$ cat src/rtl/matrix_loader.sv
// matrix_loader: loads A/B from byte memory into the ALU, runs it, writes the result back (MATRIX_LOADER_UNARY_SKIP_EN skips B for unary ops)
module matrix_loader #(
    parameter int ELEMS  = 25,
    parameter int DATA_W = 8,
    parameter int ADDR_W = 8
) (
    input  logic                    clk,
    input  logic                    rst_n,
    input  logic                    cmd_valid,
    output logic                    cmd_ready,
    input  logic [3:0]              cmd_opcode,
    input  logic [ADDR_W-1:0]       cmd_addr_a,
    input  logic [ADDR_W-1:0]       cmd_addr_b,
    input  logic [ADDR_W-1:0]       cmd_addr_r,
    output logic [ADDR_W-1:0]       mem_addr,
    output logic                    mem_rd_en,
    input  logic [DATA_W-1:0]       mem_rdata,
    output logic                    mem_wr_en,
    output logic [DATA_W-1:0]       mem_wdata,
    output logic [3:0]              alu_opcode,
    output logic [ELEMS*DATA_W-1:0] alu_matrizA,
    output logic [ELEMS*DATA_W-1:0] alu_matrizB,
    output logic                    alu_start,
    input  logic [ELEMS*DATA_W-1:0] alu_result,
    input  logic                    alu_done,
    output logic                    busy,
    output logic                    cmd_done
);
    localparam int MW = ELEMS * DATA_W;
    localparam int CW = $clog2(2 * ELEMS);
    typedef enum logic [2:0] {IDLE, LOAD, EXEC, STORE, FIN} state_t;
    state_t state;
    logic [ADDR_W-1:0] addr_b, addr_r;
    logic [CW-1:0] k, last;
    logic cap_en, cap_b, skip;
    logic [MW-1:0] res;
`ifdef MATRIX_LOADER_UNARY_SKIP_EN
    assign skip = alu_opcode == 4'b0110 || alu_opcode == 4'b0111;
`else
    assign skip = 1'b0;
`endif
    assign last      = skip ? CW'(ELEMS - 1) : CW'(2 * ELEMS - 1);
    assign cmd_ready = state == IDLE;
    assign busy      = state != IDLE;
    // operands fill by shifting in from the top, so the first byte read ends up in element 0
    always_ff @(posedge clk or negedge rst_n) begin
        if (!rst_n) begin
            state       <= IDLE;
            addr_b      <= '0;
            addr_r      <= '0;
            k           <= '0;
            cap_en      <= 1'b0;
            cap_b       <= 1'b0;
            res         <= '0;
            mem_addr    <= '0;
            mem_rd_en   <= 1'b0;
            mem_wr_en   <= 1'b0;
            mem_wdata   <= '0;
            alu_opcode  <= '0;
            alu_matrizA <= '0;
            alu_matrizB <= '0;
            alu_start   <= 1'b0;
            cmd_done    <= 1'b0;
        end else begin
            cap_en <= mem_rd_en;
            cap_b  <= k >= CW'(ELEMS);
            if (cap_en && cap_b) alu_matrizB <= {mem_rdata, alu_matrizB[MW-1:DATA_W]};
            if (cap_en && !cap_b) alu_matrizA <= {mem_rdata, alu_matrizA[MW-1:DATA_W]};
            case (state)
                IDLE: if (cmd_valid) begin
                    state      <= LOAD;
                    alu_opcode <= cmd_opcode;
                    addr_b     <= cmd_addr_b;
                    addr_r     <= cmd_addr_r;
                    mem_addr   <= cmd_addr_a;
                    mem_rd_en  <= 1'b1;
                    k          <= '0;
                end
                LOAD: if (mem_rd_en) begin
                    if (k == last) mem_rd_en <= 1'b0;
                    else begin
                        k        <= k + 1'b1;
                        mem_addr <= k == CW'(ELEMS - 1) ? addr_b : mem_addr + 1'b1;
                    end
                end else if (cap_en) begin
                    state     <= EXEC;
                    alu_start <= 1'b1;
                    if (skip) alu_matrizB <= '0;
                end
                EXEC: if (alu_done) begin
                    state     <= STORE;
                    alu_start <= 1'b0;
                    res       <= alu_result >> DATA_W;
                    mem_wr_en <= 1'b1;
                    mem_addr  <= addr_r;
                    mem_wdata <= alu_result[DATA_W-1:0];
                    k         <= '0;
                end
                STORE: if (k == CW'(ELEMS - 1)) begin
                    state     <= FIN;
                    mem_wr_en <= 1'b0;
                    cmd_done  <= 1'b1;
                end else begin
                    k         <= k + 1'b1;
                    mem_addr  <= mem_addr + 1'b1;
                    mem_wdata <= res[DATA_W-1:0];
                    res       <= res >> DATA_W;
                end
                FIN: begin
                    state    <= IDLE;
                    cmd_done <= 1'b0;
                end
                default: state <= IDLE;
            endcase
        end
    end
endmodule

$ cat config.mk
export PLATFORM = asap7
export DESIGN_NAME = matrix_loader
export DESIGN_NICKNAME = d
export VERILOG_FILES = /design/src/rtl/matrix_loader.sv
export SDC_FILE = /design/constraint.sdc
export NUM_CORES = 1
export LEC_CHECK = 0
export ABC_AREA = 1
export BUFFER_PORTS_ARGS = -buffer_cell BUFx2_ASAP7_75t_R
export CORE_MARGIN = 1.5
export CORE_UTILIZATION = 29
export CORNER = TC
export DETAILED_ROUTE_END_ITERATION = 16
export PLACE_DENSITY_LB_ADDON = 0.2
export SLEW_MARGIN = 10
export SYNTH_ARGS = -nofsm -noshare
export SYNTH_HDL_FRONTEND = slang
export SYNTH_SLANG_ARGS = --single-unit
$ cat constraint.sdc
# times in ps, capacitances in fF
create_clock -name clk -period 685 [get_ports clk]
set_input_delay 34.25 -clock clk [delete_from_list [all_inputs] [get_ports clk]]
set_output_delay 34.25 -clock clk [all_outputs]
set_load 2 [all_outputs]
==> flow_summary.yaml, run 1 <==
status:
  status: "finished clean"
setup_path:
  regToRegSetupSlack_ps: 96
  cp_cell_sequence: "NAND2x2 > NOR2x2 > INVx8 > BUFx10 > NOR2x1 > AO21x1 > BUFx2 > NOR2x1 > AOI21x1"
  reg2reg_depth: 9
  crit_path_max_fanout: 112
  r2r-start: "state[2]$_DFFE_PN0P_"
  worstSetupStartpoint: "state[2]$_DFFE_PN0P_"
  path_class: "reg2reg"
  slowest_delay_ps: 102
  cp-end-kind: "flop"
  critPathMostFrequentCell: "NOR2x1"
  start_kind: "flop"
  rr_endpoint: "res[115]$_DFFE_PN0P_"
  cp_slowest_cell: "DFFASRHQNx1"
  crit_required_ps: 774
  crit_arrival_ps: 678
clocking:
  cts_buffers: 41
  post-cts-setup-buffers: 0
  cts_buffer_depth: 3
  cts_root_buf: "BUFx8"
  clock_latency_ps: 105
  hold_buffers: 708
  clkTransAtPathRegs_ps: 17
  clock_sinks: 643
  cts_tree: "done"
  h-tree-depth: 2
sta:
  rsz0062_at_grt: "no"
  setup_violations: 0
  relSlewSlack_pct: 19.0
  finalHoldViolations: 0
  drv_slew: 0
  fin_tns_setup_ps: 0
  finalClockSkew_ps: 13.8
  min_period_ps: 589
  worst_pin_slew_ps: 259
  clock.fmax_ghz: 1.70
  finalCritPeriodShare_pct: 86.0
routing:
  finalWirelength_mm: 12.2
  vias: 33000
  route.m3.wl_mm: 5.80
  wl_m2_mm: 4.58
  route.m4.wl_mm: 1.12
  final_antenna_net_count: 0
  via_per_inst: 6.14
  drtIter0Drc: 840
  wl_per_cell_um: 2.27
  drc: 0
  drtPass1Iterations: 5
floorplanning:
  coreArea_mm2: 0.00152
  dieArea_mm2: 0.00178
  io_pins: 666
  start_util_pct: 29.3
  fp-row-count: 144
  fp.dieW_um: 42.2
  die_h_um: 42.2
synth:
  avgSynthCellArea_um2: 0.145
  syn_area_um2: 446
  synth_warnings: 1
  synth_seq_cells: 643
  async_reset_ff_share_pct: 100
  synthesis.instances: 3074
  synth_seq_area_share_pct: 54.6
  yosys_most_used_dff: "DFFASRHQNx1"
  synthDistinctLibCells: 27
global_routing:
  grt_usage_pct: 8.03
  overflow: 0
  m4_usage_pct: 3.23
  grt_max_degree: 113
  grtUsagem2_pct: 17.4
  grt_pass1_wl_mm: 18.1
  first_global_vias: 30400
  gr-max-usage-layer: "M2"
  use_m3_pct: 16.1
layout:
  final_util_pct: 38.8
  nets: 5224
  nFillCells: 7863
  final_common_cell: "BUFx2"
  final_cell_mix: "BUFx2 (1,375), NOR2x1 (792), DFFASRHQNx1 (643), TIEHIx1 (643), AO21x1 (626)"
  syn2layout_area_growth_pct: 32.4
  register_area_um2: 244
  final_layout_size_suffix_gt1_share_pct: 30.4
  multi_input_area_um2: 165
  postLayoutCellArea_um2: 591
  insertedDiodeCount: 0
placed_design:
  placed_area_um2: 521
  dp_hpwl_mm: 8.85
  gp_congestion: 0.564
  port-buffer-count: 665
power:
  seqPwrFrac_pct: 33.0
  leakagePower_uw: 0.424
  clockPowerShare_pct: 18.7
  switching_share_pct: 43.6
  power.internal_uw: 2730
  power_density_mw_per_mm2: 8180
  ir_drop_uv: 6290
  comb_power_share_pct: 48.4
  p_switching_uw: 2110
worst_hold_path:
  min_to: "res[173]$_DFFE_PN0P_"
  hold_start: "alu_result[181]"
  holdCritPathClass: "in2reg"
  holdPathStages: 6
run:
  drv_cap: 0
-- worst max-delay path: cells and delay by family (launching register included) --
kind	cells	cell delay [ps]
compound gates	2	42
simple gates	4	144
buf+inv	3	151
flops	1	102
-- cells in the mapped netlist (3+ instances only) --
cell	instances	share of area (%)
AND2x2	13	0.25
NAND2x1	44	0.86
AO21x1	626	12
BUFx4f	10	0.26
XOR2x2	6	0.22
AOI21x1	211	5.5
NOR2x2	4	0.13
AND3x1	21	0.41
INVx2	8	0.10
NAND2x2	6	0.20
NOR3x1	4	0.14
DFFASRHQNx1	643	55
BUFx3	31	0.61
NOR2x1	792	16
BUFx12f	11	0.65
AOI22x1	3	0.098
INVx1	456	4.5
OR3x1	9	0.18
NAND3x1	4	0.14
OAI21x1	32	0.84
BUFx6f	7	0.23
OA21x2	3	0.069
BUFx2	126	2.1
-- per-stage QoR --
stage / total power, uW / instances / setup slack (ps) / hold WS, ps
after floorplan: 3480 / 3716 / 370 / 13.1
after global placement: 3710 / 4591 / 218 / 58.2
after detailed placement: 3720 / 4591 / 193 / 58.4
after CTS: 4860 / 5374 / 177 / 0.0448
after global routing: 5050 / 5377 / 91.7 / 0.0829
final: 4830 / 5377 / 95.8 / 10.2
-- kinds of logic (layout without fill, tap and decap cells) --
family / after synthesis / in the layout / synth area share [%]
XOR/XNOR: 6 / 6 / 0.216
buffers and inverters: 649 / 1949 / 8.38
AND/OR/NAND/NOR: 898 / 898 / 17.9
other: 1 / 643 / 0.00980
flip-flops: 643 / 643 / 54.6
AO/OA/AOI/OAI: 877 / 877 / 18.8
-- flip-flops by register name, summed over array words and instances (netlist names), 3 cells and up --
name         cells
state            3
alu_opcode       4
addr_r           8
alu_matrizA    200
alu_matrizB    200
mem_wdata        8
k                6
addr_b           8
mem_addr         8
res            192
-- routing by layer --
metal,vias to the layer above,part of all wire (%)
M1,12700,-
M6,4,0
M2,18300,37
M3,1503,48
M7,-,0
M4,520,9.2
M5,8,5.8
-- how the worst max path moves through the flow --
stage                      endpoint  slack, ps  depth (start not counted)
2_1_floorplan  res[181]$_DFFE_PN0P_        370                          9
3_3_place_gp     res[1]$_DFFE_PN0P_        218                          8
3_5_place_dp   res[130]$_DFFE_PN0P_        193                          7
4_1_cts        res[132]$_DFFE_PN0P_        177                          8
5_1_grt        res[115]$_DFFE_PN0P_         92                          9
6_report       res[115]$_DFFE_PN0P_         96                          9
-- power by group through the flow --
stage / Sequential [uW] / Clock [uW] / Combinational [uW]
after floorplan: 1570 / 0 / 1910
after global placement: 1620 / 0 / 2090
after detailed placement: 1620 / 0 / 2100
after CTS: 1600 / 920 / 2340
after global routing: 1620 / 951 / 2480
final: 1590 / 902 / 2340
-- final cells by class --
type | instances | share of cell area [%]
tie cells | 643 | 4.76
flip-flops and latches | 643 | 41.3
multi-input cells | 1781 | 27.9
clock buffers | 53 | 2.44
clock inverters | 22 | 0.479
repair buffers | 1410 | 17.9
inverters | 464 | 3.47
well taps | 361 | 1.78
Power figures use the tool's default switching activity.
==> run 2: changes to the inputs <==
GPL_TIMING_DRIVEN = 0   (was unset)
==> flow_summary.yaml, run 2 (synthesis results as in run 1) <==
worst_hold_path:
  holdPathStages: 6
  min_to: "res[158]$_DFFE_PN0P_"
  hold_start: "alu_result[166]"
  holdCritPathClass: "in2reg"
layout:
  largestRegisters: "alu_matrizA x200, alu_matrizB x200, res x192"
  final_layout_size_suffix_gt1_share_pct: 32.8
  insertedDiodeCount: 0
  final_common_cell: "BUFx2"
  syn2layout_area_growth_pct: 36.6
  final_cell_mix: "BUFx2 (1,523), NOR2x1 (792), DFFASRHQNx1 (643), TIEHIx1 (643), AO21x1 (626)"
  nFillCells: 8021
  nets: 5403
sta:
  relSlewSlack_pct: 18.4
  finalHoldViolations: 0
  rsz0062_at_grt: "no"
  finalClockSkew_ps: 13.5
  fin_ws_ps: 303
  drv_slew: 0
  timing.hold.ws_ps: 7.02
  fin_tns_setup_ps: 0
  finalCritPeriodShare_pct: 55.7
  worst_pin_slew_ps: 261
  clock.fmax_ghz: 2.62
  setup_violations: 0
  min_period_ps: 382
setup_path:
  crit_required_ps: 806
  r2r-start: "state[0]$_DFFE_PN0P_"
  reg2reg_depth: 11
  slowest_delay_ps: 97
  critical_path_buf_inv_count: 8
  start_kind: "input port"
  regToRegSetupSlack_ps: 316
  cp_cell_sequence: "BUFx2 > BUFx2 > BUFx2 > BUFx8 > BUFx2 > BUFx24 > BUFx24 > BUFx24"
  path_class: "in2async"
  critPathMostFrequentCell: "BUFx2"
  cp-end-kind: "async pin"
  crit_family: "buffers and inverters"
  crit_path_max_fanout: 73
  rr_endpoint: "res[129]$_DFFE_PN0P_"
  cp_slowest_cell: "BUFx2"
  crit_arrival_ps: 502
floorplanning:
  fp.dieW_um: 42.2
  dieArea_mm2: 0.00178
  die_h_um: 42.2
  io_pins: 666
  start_util_pct: 29.3
  coreArea_mm2: 0.00152
  fp-row-count: 144
routing:
  drtPass1Iterations: 4
  route.m4.wl_mm: 1.14
  final_antenna_net_count: 0
  wl_per_cell_um: 2.43
  drc: 0
  finalWirelength_mm: 13.5
  drtIter0Drc: 649
  vias: 34900
  route.m3.wl_mm: 6.50
  via_per_inst: 6.28
  wl_m2_mm: 5.18
power:
  power_density_mw_per_mm2: 8500
  leakagePower_uw: 0.450
  totalPowerFinal_uw: 5180
  ir_drop_uv: 3690
global_routing:
  first_global_vias: 32300
  grt_max_degree: 86
  grt_usage_pct: 8.90
  grt_pass1_wl_mm: 19.8
  overflow: 0
placed_design:
  dpl_worst_slack_ps: 328
  gp_congestion: 0.574
  dp_hpwl_mm: 10.4
  port-buffer-count: 665
clocking:
  clkTransAtPathRegs_ps: 16
  cts_buffer_depth: 3
  clock_latency_ps: 108
  cts_resized: 0
  cts_buffers: 41
  clock_sinks: 643
  cts_tree: "done"
  cts_root_buf: "BUFx8"
  post-cts-setup-buffers: 0
  h-tree-depth: 2
  hold_buffers: 730
status:
  status: "finished clean"
run:
  drv_cap: 0
run 2: cell types whose count changed in the layout (fill, tap and decap cells not counted), moves of 2 or more:
cell	delta
BUFx24	+8
BUFx3	+17
BUFx6f	-3
INVx6	-3
BUFx2	+148
BUFx12f	+11
BUFx4f	+10
CKINVDCx11	+2
INVx3	-5
INVx4	-4
run 2: how the worst max path moves through the flow:
stage                         startpoint                           end  slack, ps  cells past startpoint
floorplan               k[0]$_DFFE_PN0P_          res[181]$_DFFE_PN0P_        370                      9
CTS                 state[0]$_DFFE_PN0P_          res[164]$_DFFE_PN0P_        313                     12
finish                             rst_n  alu_matrizB[165]$_DFFE_PN0P_        303                      8
global route        state[0]$_DFFE_PN0P_          res[164]$_DFFE_PN0P_        298                     12
detailed placement  state[0]$_DFFE_PN0P_          res[120]$_DFFE_PN0P_        328                     10
global placement                   rst_n  alu_matrizB[158]$_DFFE_PN0P_       -730                      1
run 2: layer usage:
| layer | GRT usage, % | up-vias | part of all wire, % |
|---|---|---|---|
| M1 | - | 13100 | - |
| M2 | 19.7 | 19600 | 38 |
| M3 | 18.1 | 1734 | 48 |
| M4 | 3.05 | 527 | 8.4 |
| M5 | 2.72 | 9 | 5.1 |
| M6 | 0.0172 | 4 | 0.089 |
| M7 | 0 | - | 0 |
run 2: where the power goes:
group          total [uW]  internal [uW]  switching (uW)  leakage [uW]
sequential           1580           1330             249         0.102
combinational        2640           1100            1550         0.321
clock                 954            517             437        0.0275
total                5180           2940            2230         0.450
run 2: per-stage QoR:
| stage | std cells | cell area [um2] | util [%] |
|---|---|---|---|
| floorplan | 3716 | 474 | - |
| global placement | 4742 | 533 | 35.0 |
| detailed placement | 4751 | 537 | 35.2 |
| CTS | 5556 | 609 | 40.0 |
| global route | 5556 | 609 | 40.0 |
| finish | 5556 | 609 | 40.0 |
run 2: final cells by class:
type	instances	area [um2]	area share [%]
buffer	185	17.0	2.79
clock buffer	64	16.5	2.72
clock inverter	11	2.20	0.361
inverter	464	20.4	3.35
multi-input combinational	1781	165	27.1
sequential	643	244	40.0
tap	361	10.5	1.73
tie	643	28.1	4.62
timing repair buffer	1404	106	17.4
run 2: worst register-to-register path, delay by kind of cell, from the launching register on:
kind | cells | stage delay, ps
AO/OA/AOI/OAI | 2 | 45
buffers and inverters | 6 | 183
AND/OR/NAND/NOR | 3 | 62
flip-flops | 1 | 59
==> run 3: changes to the inputs <==
clock period = 321 ps   (was 685 ps; I/O delays follow)
==> flow_summary.yaml, run 3 (synthesis results as in run 1) <==
sta:
  finalHoldViolations: 0
  fin_ws_ps: -25.6
  relSlewSlack_pct: 17.4
  clock.fmax_ghz: 2.89
  setup_violations: 92
  worst_pin_slew_ps: 264
  finalClockSkew_ps: 12.5
  finalCritPeriodShare_pct: 108
  min_period_ps: 347
  drv_slew: 0
  rsz0062_at_grt: "yes"
power:
  ir_drop_uv: 7610
  leakagePower_uw: 0.486
  power_density_mw_per_mm2: 17900
placed_design:
  dp_hpwl_mm: 10.4
  placed_cells: 4751
  gp_congestion: 0.574
  placed_area_um2: 537
  port-buffer-count: 665
layout:
  final_cell_mix: "BUFx2 (1,743), NOR2x1 (758), DFFASRHQNx1 (643), TIEHIx1 (643), AO21x1 (626)"
  final_common_cell: "BUFx2"
  final_util_pct: 41.9
  postLayoutCellArea_um2: 639
  syn2layout_area_growth_pct: 43.2
  nFillCells: 7733
  stdcell_count: 5851
  largestRegisters: "alu_matrizA x200, alu_matrizB x200, res x192"
  nets: 5698
  final_layout_size_suffix_gt1_share_pct: 37.1
  insertedDiodeCount: 0
clocking:
  clock_latency_ps: 104
  clock_sinks: 643
  cts_buffers: 41
  cts_buffer_depth: 3
  clkTransAtPathRegs_ps: 15
  cts_root_buf: "BUFx8"
  cts_tree: "done"
  h-tree-depth: 2
setup_path:
  crit_family: "buffers and inverters"
  start_kind: "input port"
  r2r-start: "state[0]$_DFFE_PN0P_"
  reg2reg_depth: 11
  crit_path_max_fanout: 73
  regToRegSetupSlack_ps: -3
  crit_arrival_ps: 466
  critPathMostFrequentCell: "BUFx2"
  crit_required_ps: 441
  worstSetupStartpoint: "rst_n"
  cp_slowest_cell: "BUFx24"
  path_depth: 10
  slowest_delay_ps: 70
  endpoint: "alu_matrizB[165]$_DFFE_PN0P_"
  cp_cell_sequence: "BUFx2 > BUFx2 > BUFx2 > BUFx2 > BUFx8 > BUFx2 > BUFx8 > BUFx24 > BUFx24 > BUFx24"
  path_class: "in2async"
  cp-end-kind: "async pin"
  rr_endpoint: "res[119]$_DFFE_PN0P_"
  critical_path_buf_inv_count: 10
worst_hold_path:
  holdPathStages: 7
  holdCritPathClass: "in2reg"
floorplanning:
  io_pins: 666
  start_util_pct: 29.3
  fp.dieW_um: 42.2
  coreArea_mm2: 0.00152
  die_h_um: 42.2
  dieArea_mm2: 0.00178
  fp-row-count: 144
routing:
  drc: 0
  via_per_inst: 6.23
  wl_per_cell_um: 2.42
  final_antenna_net_count: 0
  vias: 36500
  drtPass1Iterations: 4
  drtIter0Drc: 659
  finalWirelength_mm: 14.2
global_routing:
  grt_usage_pct: 9.27
  grt_max_degree: 86
  overflow: 0
  first_global_vias: 33800
  grt_pass1_wl_mm: 20.7
run:
  drv_cap: 0
status:
  violations: "negative setup slack"
  status: "finished, violations left"
run 3: metal layers:
layer	up-vias	track usage [%]	wire, um
M5	14	3.29	845
M2	20400	20.3	5330
M7	-	0	0
M6	12	0.0172	2
M4	544	3.02	1170
M1	13600	-	-
M3	1876	18.8	6810
run 3: final cells by class:
class	instances	area [um2]	area share [%]
sequential	643	244	38.2
multi-input combinational	1781	167	26.2
timing repair buffer	1700	130	20.3
tie	643	28.1	4.40
inverter	464	20.5	3.21
buffer	184	20.1	3.14
clock buffer	64	16.5	2.59
tap	361	10.5	1.65
clock inverter	11	2.20	0.345
run 3: power breakdown:
part	internal [uW]	leakage, uW	switching (uW)
combinational	2600	0.356	3440
clock	1100	0.0275	931
sequential	2840	0.102	532
run 3: how the worst min path moves through the flow:
stage / slack [ps] / end / startpoint
finish: 10 / res[150]$_DFFE_PN0P_ / alu_result[158]
global route: 3 / res[158]$_DFFE_PN0P_ / alu_result[166]
CTS: 0.07 / res[120]$_DFFE_PN0P_ / alu_result[128]
detailed placement: 27 / res[111]$_DFFE_PN0P_ / rst_n
global placement: 41 / addr_b[6]$_DFFE_PN0P_ / cmd_addr_b[6]
floorplan: -5 / addr_b[0]$_DFFE_PN0P_ / rst_n
run 3: timing repair:
item	4_1_cts	5_1_grt
hold endpoints to repair	472	0
cloned	0	8
setup buffers	15	35
endpoints found under the setup margin	411	318
hold buffers	968	0
pin swaps	4	4
run 3: worst reg2reg max path: stages, from the launching register on:
cell	delay (ps)
DFFASRHQNx1	60
BUFx6f	25
NAND2x2	19
NOR2x2	15
BUFx6f	20
AO21x2	30
NAND2x2	22
BUFx16f	28
BUFx12f	33
BUFx12f	22
NOR2x2	15
AOI21x1	14
run 3: metrics by stage:
stage | power, uW | worst slack, ps | hold slack, ps | TNS (ps)
global route | 11900 | -14.6 | 2.98 | -1042
global placement | 8540 | -1076 | 40.7 | -617621
detailed placement | 8550 | -36.0 | 26.9 | -7253
finish | 11400 | -25.6 | 10.5 | -1004
floorplan | 7420 | 5.94 | -5.11 | 0
CTS | 11100 | -11.7 | 0.0728 | -402
